$ cat src/rtl/musb_muldiv_pkg.sv
// Shared types for the multiply/divide unit: op codes, FSM states, operand context.
package musb_muldiv_pkg;

    localparam int unsigned XLEN  = 32;
    localparam int unsigned CNT_W = 5;

    typedef enum logic [3:0] {
        OP_NONE  = 4'd0,
        OP_MULT  = 4'd1,
        OP_MULTU = 4'd2,
        OP_DIV   = 4'd3,
        OP_DIVU  = 4'd4,
        OP_MTHI  = 4'd5,
        OP_MTLO  = 4'd6,
        OP_MFHI  = 4'd7,
        OP_MFLO  = 4'd8
    } muldiv_op_e;

    typedef enum logic [2:0] {
        ST_IDLE = 3'd0,
        ST_MUL1 = 3'd1,
        ST_MUL2 = 3'd2,
        ST_DIV  = 3'd3,
        ST_FIX  = 3'd4
    } muldiv_state_e;

    // Operands captured when a MULT/DIV is accepted; used until the result is written.
    typedef struct packed {
        logic            is_signed;
        logic [XLEN-1:0] a;
        logic [XLEN-1:0] b;
    } muldiv_ctx_t;

    // Two's-complement magnitude; 0x80000000 maps to itself, which is correct unsigned.
    function automatic logic [XLEN-1:0] abs_val(input logic [XLEN-1:0] x);
        return x[XLEN-1] ? (XLEN'(0) - x) : x;
    endfunction

endpackage

$ cat src/rtl/musb_muldiv_if.sv
// EX-stage <-> mul/div unit signal bundle.
//   master: drives op, operands, flush, pipe_stall; sees stall, result, hi, lo.
//   slave : the mul/div unit.
interface musb_muldiv_if;
    import musb_muldiv_pkg::*;

    muldiv_op_e      ex_muldiv_op;
    logic [XLEN-1:0] ex_data_rs;
    logic [XLEN-1:0] ex_data_rt;
    logic            ex_flush;
    logic            pipe_stall;
    logic            muldiv_stall;
    logic [XLEN-1:0] muldiv_result;
    logic [XLEN-1:0] hi;
    logic [XLEN-1:0] lo;

    modport master (
        output ex_muldiv_op, ex_data_rs, ex_data_rt, ex_flush, pipe_stall,
        input  muldiv_stall, muldiv_result, hi, lo
    );

    modport slave (
        input  ex_muldiv_op, ex_data_rs, ex_data_rt, ex_flush, pipe_stall,
        output muldiv_stall, muldiv_result, hi, lo
    );
endinterface

$ cat src/rtl/musb_div_iter.sv
// 32-step restoring divider on unsigned magnitudes, one quotient bit per cycle.
//   start     : load operands (counter = 31)
//   done_c    : high during the final step (counter = 0)
//   quotient  : quotient shift register (valid the cycle after done_c)
//   remainder : partial remainder (valid the cycle after done_c)
module musb_div_iter
    import musb_muldiv_pkg::*;
(
    input  logic            clk,
    input  logic            rst,
    input  logic            start,
    input  logic [XLEN-1:0] dividend,
    input  logic [XLEN-1:0] divisor,
    output logic            done_c,
    output logic [XLEN-1:0] quotient,
    output logic [XLEN-1:0] remainder
);

    logic             running_q;
    logic [CNT_W-1:0] cnt_q;
    logic [XLEN-1:0]  rem_q;
    logic [XLEN-1:0]  quo_q;
    logic [XLEN-1:0]  dsr_q;

    logic [XLEN:0]    shifted_c;
    logic [XLEN:0]    diff_c;
    logic             take_c;

    // Trial subtraction of the divisor from the shifted partial remainder.
    always_comb begin
        shifted_c = {rem_q, quo_q[XLEN-1]};
        diff_c    = shifted_c - {1'b0, dsr_q};
        take_c    = ~diff_c[XLEN];
        done_c    = running_q && (cnt_q == CNT_W'(0));
    end

    always_ff @(posedge clk or posedge rst) begin
        if (rst) begin
            running_q <= 1'b0;
            cnt_q     <= '0;
            rem_q     <= '0;
            quo_q     <= '0;
            dsr_q     <= '0;
        end else if (start) begin
            running_q <= 1'b1;
            cnt_q     <= CNT_W'(XLEN - 1);
            rem_q     <= '0;
            quo_q     <= dividend;
            dsr_q     <= divisor;
        end else if (running_q) begin
            rem_q <= take_c ? diff_c[XLEN-1:0] : shifted_c[XLEN-1:0];
            quo_q <= {quo_q[XLEN-2:0], take_c};
            cnt_q <= cnt_q - CNT_W'(1);
            if (cnt_q == CNT_W'(0)) running_q <= 1'b0;
        end
    end

    assign quotient  = quo_q;
    assign remainder = rem_q;

endmodule

$ cat src/rtl/musb_muldiv.sv
// EX-stage multiply/divide unit owning HI/LO. MULT/DIV run in the background;
// later HI/LO ops stall (combinationally) until the unit is idle.
//   clk, rst : clock, async active-high reset
//   bus      : slave side of musb_muldiv_if (op/operands in, stall/result/hi/lo out)
module musb_muldiv
    import musb_muldiv_pkg::*;
(
    input  logic               clk,
    input  logic               rst,
    musb_muldiv_if.slave       bus
);

    muldiv_state_e   state_q, state_d;
    muldiv_ctx_t     ctx_q;
    logic [2*XLEN-1:0] prod_q;
    logic [XLEN-1:0] hi_q, lo_q;

    logic            valid_c, accept_c, div_start_c, div_done_c;
    logic            stall_c;
    logic [XLEN-1:0] result_c;
    logic [XLEN-1:0] div_a_c, div_b_c, quo_c, rem_c;
    logic [XLEN-1:0] fix_hi_c, fix_lo_c;
    logic [2*XLEN-1:0] ext_a_c, ext_b_c;

    musb_div_iter u_div (
        .clk       (clk),
        .rst       (rst),
        .start     (div_start_c),
        .dividend  (div_a_c),
        .divisor   (div_b_c),
        .done_c    (div_done_c),
        .quotient  (quo_c),
        .remainder (rem_c)
    );

    // Next state, acceptance, stall and MFHI/MFLO read-out.
    always_comb begin
        state_d     = state_q;
        accept_c    = 1'b0;
        div_start_c = 1'b0;
        valid_c     = (bus.ex_muldiv_op != OP_NONE) && !bus.ex_flush;
        stall_c     = (state_q != ST_IDLE) && valid_c;
        result_c    = '0;
        if (bus.ex_muldiv_op == OP_MFHI) result_c = hi_q;
        if (bus.ex_muldiv_op == OP_MFLO) result_c = lo_q;
        case (state_q)
            ST_IDLE: begin
                if (valid_c && !bus.pipe_stall) begin
                    accept_c = 1'b1;
                    case (bus.ex_muldiv_op)
                        OP_MULT, OP_MULTU: state_d = ST_MUL1;
                        OP_DIV, OP_DIVU: begin
                            state_d     = ST_DIV;
                            div_start_c = 1'b1;
                        end
                        default: ;
                    endcase
                end
            end
            ST_MUL1: state_d = ST_MUL2;
            ST_MUL2: state_d = ST_IDLE;
            ST_DIV:  if (div_done_c) state_d = ST_FIX;
            ST_FIX:  state_d = ST_IDLE;
            default: state_d = ST_IDLE;
        endcase
    end

    // Divider operands: magnitudes for DIV, raw for DIVU.
    always_comb begin
        div_a_c = bus.ex_data_rs;
        div_b_c = bus.ex_data_rt;
        if (bus.ex_muldiv_op == OP_DIV) begin
            div_a_c = abs_val(bus.ex_data_rs);
            div_b_c = abs_val(bus.ex_data_rt);
        end
    end

    // Sign/zero-divisor correction of the raw divider result.
    always_comb begin
        fix_lo_c = quo_c;
        fix_hi_c = rem_c;
        if (ctx_q.b == '0) begin
            fix_lo_c = '1;
            fix_hi_c = ctx_q.a;
        end else if (ctx_q.is_signed) begin
            if (ctx_q.a[XLEN-1] ^ ctx_q.b[XLEN-1]) fix_lo_c = XLEN'(0) - quo_c;
            if (ctx_q.a[XLEN-1])                   fix_hi_c = XLEN'(0) - rem_c;
        end
    end

    // Sign- or zero-extend operands so a 64-bit product is exact for both forms.
    always_comb begin
        ext_a_c = {{XLEN{ctx_q.is_signed & ctx_q.a[XLEN-1]}}, ctx_q.a};
        ext_b_c = {{XLEN{ctx_q.is_signed & ctx_q.b[XLEN-1]}}, ctx_q.b};
    end

    always_ff @(posedge clk or posedge rst) begin
        if (rst) state_q <= ST_IDLE;
        else     state_q <= state_d;
    end

    // Operand capture, product register and HI/LO update.
    always_ff @(posedge clk or posedge rst) begin
        if (rst) begin
            ctx_q  <= '0;
            prod_q <= '0;
            hi_q   <= '0;
            lo_q   <= '0;
        end else begin
            if (accept_c) begin
                case (bus.ex_muldiv_op)
                    OP_MULT, OP_MULTU, OP_DIV, OP_DIVU: begin
                        ctx_q.is_signed <= (bus.ex_muldiv_op == OP_MULT) ||
                                           (bus.ex_muldiv_op == OP_DIV);
                        ctx_q.a         <= bus.ex_data_rs;
                        ctx_q.b         <= bus.ex_data_rt;
                    end
                    OP_MTHI: hi_q <= bus.ex_data_rs;
                    OP_MTLO: lo_q <= bus.ex_data_rs;
                    default: ;
                endcase
            end
            if (state_q == ST_MUL1) prod_q <= ext_a_c * ext_b_c;
            if (state_q == ST_MUL2) {hi_q, lo_q} <= prod_q;
            if (state_q == ST_FIX) begin
                hi_q <= fix_hi_c;
                lo_q <= fix_lo_c;
            end
        end
    end

    assign bus.muldiv_stall  = stall_c;
    assign bus.muldiv_result = result_c;
    assign bus.hi            = hi_q;
    assign bus.lo            = lo_q;

endmodule

$ cat src/flat_wrapper.sv
// flat-port wrapper written by rule: the top's interface ports become plain ports
module musb_muldiv_flat import musb_muldiv_pkg::*;
  (clk, rst, bus_ex_muldiv_op, bus_ex_data_rs, bus_ex_data_rt, bus_ex_flush, bus_pipe_stall, bus_muldiv_stall, bus_muldiv_result, bus_hi, bus_lo);
  musb_muldiv_if bus_i ();
  input  logic clk;
  input  logic rst;
  input wire logic [$bits(bus_i.ex_muldiv_op)-1:0] bus_ex_muldiv_op;
  input wire logic [$bits(bus_i.ex_data_rs)-1:0] bus_ex_data_rs;
  input wire logic [$bits(bus_i.ex_data_rt)-1:0] bus_ex_data_rt;
  input wire logic [$bits(bus_i.ex_flush)-1:0] bus_ex_flush;
  input wire logic [$bits(bus_i.pipe_stall)-1:0] bus_pipe_stall;
  output wire logic [$bits(bus_i.muldiv_stall)-1:0] bus_muldiv_stall;
  output wire logic [$bits(bus_i.muldiv_result)-1:0] bus_muldiv_result;
  output wire logic [$bits(bus_i.hi)-1:0] bus_hi;
  output wire logic [$bits(bus_i.lo)-1:0] bus_lo;
  assign bus_i.ex_muldiv_op = bus_ex_muldiv_op;
  assign bus_i.ex_data_rs = bus_ex_data_rs;
  assign bus_i.ex_data_rt = bus_ex_data_rt;
  assign bus_i.ex_flush = bus_ex_flush;
  assign bus_i.pipe_stall = bus_pipe_stall;
  assign bus_muldiv_stall = bus_i.muldiv_stall;
  assign bus_muldiv_result = bus_i.muldiv_result;
  assign bus_hi = bus_i.hi;
  assign bus_lo = bus_i.lo;
  musb_muldiv u_core (.clk(clk), .rst(rst), .bus(bus_i));
endmodule
$ cat config.mk
export PLATFORM = asap7
export DESIGN_NAME = musb_muldiv_flat
export DESIGN_NICKNAME = d
export VERILOG_FILES = /design/src/rtl/musb_muldiv_pkg.sv /design/src/rtl/musb_muldiv_if.sv /design/src/rtl/musb_div_iter.sv /design/src/rtl/musb_muldiv.sv /design/src/flat_wrapper.sv
export SDC_FILE = /design/constraint.sdc
export NUM_CORES = 2
export LEC_CHECK = 0
export ABC_AREA = 1
export BUFFER_PORTS_ARGS = -buffer_cell BUFx2_ASAP7_75t_R
export CAP_MARGIN = 10
export CORE_MARGIN = 3
export CORE_UTILIZATION = 48
export CORNER = BC
export DETAILED_ROUTE_END_ITERATION = 10
export PLACE_DENSITY = 0.66
export SLEW_MARGIN = 5
export SYNTH_ARGS = -nofsm -noshare
export SYNTH_HDL_FRONTEND = slang
export SYNTH_HIERARCHICAL = 1
export SYNTH_MINIMUM_KEEP_SIZE = 0
export SYNTH_SLANG_ARGS = --single-unit
export TNS_END_PERCENT = 10
$ cat constraint.sdc
# times in ps, capacitances in fF
create_clock -name clk -period 2810 [get_ports clk]
set_input_delay 421.5 -clock clk [delete_from_list [all_inputs] [get_ports clk]]
set_output_delay 421.5 -clock clk [all_outputs]
set_load 0.5 [all_outputs]
# Yosys cells after proc, flatten, opt, wreduce, memory -nomap -nowiden
# Cells that the tools add are included.
# totals
reg_bits	298
inputBits	72
wordCells	100
# op_classes
n_addsub	6
multipliers	1
n_eq_ne	15
muxes	39
bitwise	4
reduce_logical	23
# op_table
cell	n
32-bit two-way mux	25
1-bit by 32-bit subtractor with 32-bit output, first input constant	4
33-bit by 33-bit multiplier with 64-bit output	1
33-bit by 32-bit subtractor with 33-bit output	1
32-bit zero test	1
4-bit by 3-bit equality test with 1-bit output, second input constant	4
3-bit nonzero test	4
5-bit two-way mux	2
3-bit one-hot mux with 3 select lines	1
4-bit by 2-bit equality test with 1-bit output, second input constant	2
1-bit two-way mux	8
3-bit by 2-bit equality test with 1-bit output, second input constant	2
3-bit two-way mux	2
3-bit one-hot mux with 2 select lines	1
2-bit AND reduction	3
5-bit zero test	1
5-bit by 1-bit subtractor with 5-bit output, second input constant	1
4-bit by 1-bit equality test with 1-bit output, second input constant	1
4-bit equality test, second input constant	1
1-bit logical AND	4
2-bit by 1-bit inequality test with 1-bit output, second input constant	2
4-bit nonzero test	1
2-bit OR reduction	2
4-bit OR reduction	1
11 further kinds	13

# Depth between registers and ports, before layout
# logic_depth
word_depth	8
ltp_mapped	38
depth_no_buf	34

# Cells and area by module
# The synthesis kept the hierarchy.
# modules_own_cells
module	instances	cells_per_inst	area_each_um2	seq_area_each_um2
musb_muldiv	1	7058	750.258	74.300
musb_div_iter	1	888	116.450	38.666

# Least setup slack after synthesis
# OpenSTA, ideal clock, no wires.
# synth_path
kind	flip-flop to flip-flop
from	register u_core/ctx_q[64] in the netlist's numbering
to	register u_core.prod_q[62]
setup_time_ps	14.8
t_arrival_ps	910.2
required_ps	2795.2
path_slack_ps	1885.0
stages_incl_launch_ff	29
path_buffers	4
period_less_slack_ps	925.0
cell_sequence	DFFASRHQNx1 -> NOR2x2 -> BUFx12f -> BUFx2 -> BUFx2 -> BUFx2 -> NAND2x1 -> FAx1 -> FAx1 -> INVx1 -> FAx1 -> INVx1 -> FAx1 -> INVx1 -> FAx1 -> INVx1 -> FAx1 -> INVx1 -> FAx1 -> INVx1 -> FAx1 -> XOR2x2 -> AND2x2 -> AND2x2 -> AND2x2 -> AO221x1 -> AOI21x1 -> XNOR2x2 -> AO21x1
# synth_between
elab_chain_cells	2
elab_cells_between_ends	3
# synth_lines
element	line_no	source
from (decl)	musb_muldiv.sv:14	muldiv_ctx_t ctx_q;
1-bit bitwise AND, on equally long branches	musb_muldiv.sv:93, musb_muldiv.sv:94	
33-bit by 33-bit multiplier with 64-bit output *	musb_muldiv.sv:123	if (state_q == ST_MUL1) prod_q <= ext_a_c * ext_b_c;
to (signal assigned)	musb_muldiv.sv:123	
to (decl)	musb_muldiv.sv:15	logic [2*XLEN-1:0] prod_q;
# Every way passes the cells marked *; elsewhere a longest branch is shown, timed or not.
# A chain may end at the register's enable or synchronous reset.

# Final worst setup path
# layout_path
from	register u_core/ctx_q[63] in the netlist's numbering
to	register u_core.prod_q[62]
# layout_between
elab_chain_cells	2
# layout_lines
element	line_no	source
1-bit bitwise AND	musb_muldiv.sv:93	ext_a_c = {{XLEN{ctx_q.is_signed & ctx_q.a[XLEN-1]}}, ctx_q.a};
33-bit by 33-bit multiplier with 64-bit output *	musb_muldiv.sv:123	
# Marked as above.

==> impl_metrics.py <==
metrics = {
    "status": {
        "status": "complete, but fails checks",
        "violations": "slew limit",
    },
    "clocking": {
        "ctsHoldBuffers": 0,
        "clk_path_buf_depth": 3,
        "postCtsSetupRepairBufs": 0,
        "cts_buffers": 18,
        "cts_resized": 0,
        "cts_tree": "built",
        "path_clk_slew_ps": 20,
        "clk_latency_ps": 73,
        "clockRootBuffer": "BUFx8",
        "htreeDepth": 1,
        "cts.sinks": 298,
    },
    "logic_synthesis": {
        "syn_area_per_cell_sq_um": 0.109,
        "ys_warn_count": 34,
        "synth_area_sq_um": 867,
        "async_flop_share": 1.00,
        "synth-seq-area-share": 0.130,
        "synthDistinctLibCells": 42,
        "syn_inst": 7946,
        "ys.flop_type": "DFFASRHQNx1",
        "ys_ff_latch": 298,
    },
    "setup_path": {
        "critPathRequiredTime_ps": 2864,
        "crit_top_cell": "FAx1",
        "start_kind": "flop",
        "critPathMaxStageDelay_ps": 147,
        "crit_fanout": 39,
        "cp.buffers_inverters": 7,
        "setup.worst_path.class": "flop to flop",
        "arrival_ps": 1075,
        "crit_family": "adder cells",
        "critPathSlowestCell": "FAx1",
        "critPathCaptureType": "flop",
    },
    "routing": {
        "drtAntennaViolNets": 0,
        "wl_m2_mm": 7.40,
        "m4WireLength_mm": 3.47,
        "viasPerCell": 7.49,
        "drtIter0Drc": 1768,
        "drt_first_pass_iters": 6,
        "drc": 0,
        "num_vias": 63862,
        "wirelength_mm": 24.3,
        "wl_m3_mm": 12.3,
        "wire_per_inst_um": 2.85,
    },
    "place": {
        "gp_congestion": 0.644,
        "preCtsSetupSlack_ps": 1799,
        "place_area_sq_um": 882,
        "place_inst": 8493,
        "port_buffers": 168,
        "dp_hpwl_mm": 19.3,
    },
    "layout": {
        "finalInstanceArea_sq_um": 889,
        "drive_gt1_frac": 0.159,
        "fin_nets": 9228,
        "final_cell_mix": "INVx1 (2181), NOR2x1 (1360), FAx1 (1033)",
        "final_common_cell": "INVx1",
        "area_delta_synth_final_pct": 2.62,
        "antennaDiodeCount": 0,
        "stdcell_count": 8526,
    },
    "sta": {
        "timing.final.crit_share": 0.363,
        "tightestPinTransition_ps": 336,
        "rsz0062_at_grt": "false",
        "post-route-min-period_ps": 1021,
        "worst_slack_ps": 1789,
        "max_freq_ghz": 0.980,
        "slew_headroom": -0.0511,
        "fin_worst_skew_ps": 9.04,
        "setup-tns-final_ps": 0,
        "hold_viol": 0,
        "setup_viol": 0,
        "drv_slew": 10,
    },
    "global_route": {
        "grt_pass1_wl_mm": 36.1,
        "grt_use_total": 0.122,
        "grt_max_degree": 112,
        "grt-ovfl-total": 0,
        "grt_pass1_vias": 59892,
    },
    "die": {
        "dieArea_sq_um": 2350,
        "fp.dieW_um": 48.5,
        "die_h_um": 48.5,
        "start_util": 0.485,
        "rows": 156,
        "design.core.area_sq_um": 1790,
        "io_pins": 169,
    },
    "job": {
        "maxCapViolations": 0,
    },
    "min_path": {
        "min_path_type": "flop to flop",
    },
}
==> through the flow <==
step           hold slack [ps]   util
4_1_cts                   38.3  0.497
3_5_place_dp              38.2  0.493
2_1_floorplan             36.6      -
5_1_grt                   39.3  0.497
6_report                  37.9  0.497
3_3_place_gp              38.0  0.493
==> final timing paths <==
path,startpoint,cells past startpoint,endpoint,slack [ps]
worst min-delay path,u_core/bus.lo[26]$_DFFE_PP0P_,1,u_core/bus.lo[26]$_DFFE_PP0P_,38
min in group asynchronous,rst,2,u_core/bus.lo[31]$_DFFE_PP0P_,359
worst min register to register,u_core/bus.lo[26]$_DFFE_PP0P_,1,u_core/bus.lo[26]$_DFFE_PP0P_,38
max in group asynchronous,rst,4,u_core/bus.hi[14]$_DFFE_PP0P_,2276
worst max register to register,u_core/ctx_q[63]$_DFFE_PP0P_,25,u_core/prod_q[62]$_DFFE_PP0P_,1789
worst max-delay path,u_core/ctx_q[63]$_DFFE_PP0P_,25,u_core/prod_q[62]$_DFFE_PP0P_,1789
==> cells by family after synthesis <==
family          after synthesis  share of synthesized area
fa+ha+maj                  1041                      0.244
compound gates             1131                      0.137
other cells                   2                   0.000101
buf+inv                    2616                      0.147
simple gates               2302                      0.238
xor+xnor                    556                      0.103
flops                       298                      0.130
==> registers in the layout (all words and copies together) (netlist names) <==
register,flops
u_core/bus.hi,32
u_core/bus.lo,32
u_core/ctx_q,65
u_core/prod_q,64
u_core/state_q,3
u_core/u_div/cnt_q,5
u_core/u_div/dsr_q,32
u_core/u_div/quotient,32
u_core/u_div/remainder,32
u_core/u_div/running_q,1
==> Yosys cell counts (8+ instances only) <==
cell type | n | area, sq um
FAx1 | 1033 | 211
NOR2x2 | 14 | 2.04
AO22x1 | 45 | 5.90
XNOR2x2 | 88 | 14.1
AO32x1 | 55 | 6.42
NAND3x1 | 20 | 3.21
NOR2x1 | 1362 | 119
MAJx2 | 8 | 1.05
BUFx6f | 9 | 1.31
OA211x2 | 16 | 1.87
NAND2x2 | 13 | 1.90
AND2x2 | 315 | 27.6
AO21x1 | 514 | 45.0
AND3x1 | 154 | 13.5
NOR3x1 | 8 | 1.28
OR3x1 | 11 | 0.962
BUFx2 | 372 | 27.1
NAND2x1 | 328 | 28.7
XOR2x2 | 463 | 74.3
OR4x1 | 51 | 5.21
AO221x1 | 31 | 4.52
OAI21x1 | 248 | 28.9
OAI22x1 | 21 | 3.06
OA21x2 | 44 | 4.49
INVx2 | 41 | 2.39
OR5x1 | 12 | 1.40
DFFASRHQNx1 | 298 | 113
INVx1 | 2183 | 95.5
AOI21x1 | 150 | 17.5
==> area by class of cell <==
cell class | count | area [sq um]
Tap cell | 391 | 11.4
Sequential cell | 298 | 113
Multi-Input combinational cell | 5030 | 626
Fill cell | 9642 | 898
Clock inverter | 9 | 1.20
Tie cell | 298 | 13.0
Clock buffer | 23 | 6.31
Inverter | 2228 | 98.3
Timing Repair Buffer | 249 | 19.9
==> worst register-to-register path, stage delays in order, from the launching register on <==
cell	delay, ps
DFFASRHQNx1	41
BUFx3	42
NOR2x2	94
NAND2x1	70
FAx1	148
FAx1	103
INVx1	31
FAx1	44
INVx1	14
FAx1	41
INVx1	14
FAx1	36
INVx1	13
FAx1	41
INVx1	16
FAx1	37
INVx1	14
FAx1	51
XOR2x2	36
AND2x2	18
AND2x2	15
AND2x2	15
AO221x1	22
AOI21x1	12
XNOR2x2	23
AO21x1	12
==> metal layers <==
metal	GRT usage	part of all wire
M4	0.0337	0.14
M5	0.0305	0.043
M6	0	0.00045
M7	0.000769	0.00074
M3	0.262	0.51
M2	0.266	0.30
Power is not shown: default switching activity piles up to over one toggle a cycle in this logic, so the estimate is an artifact.
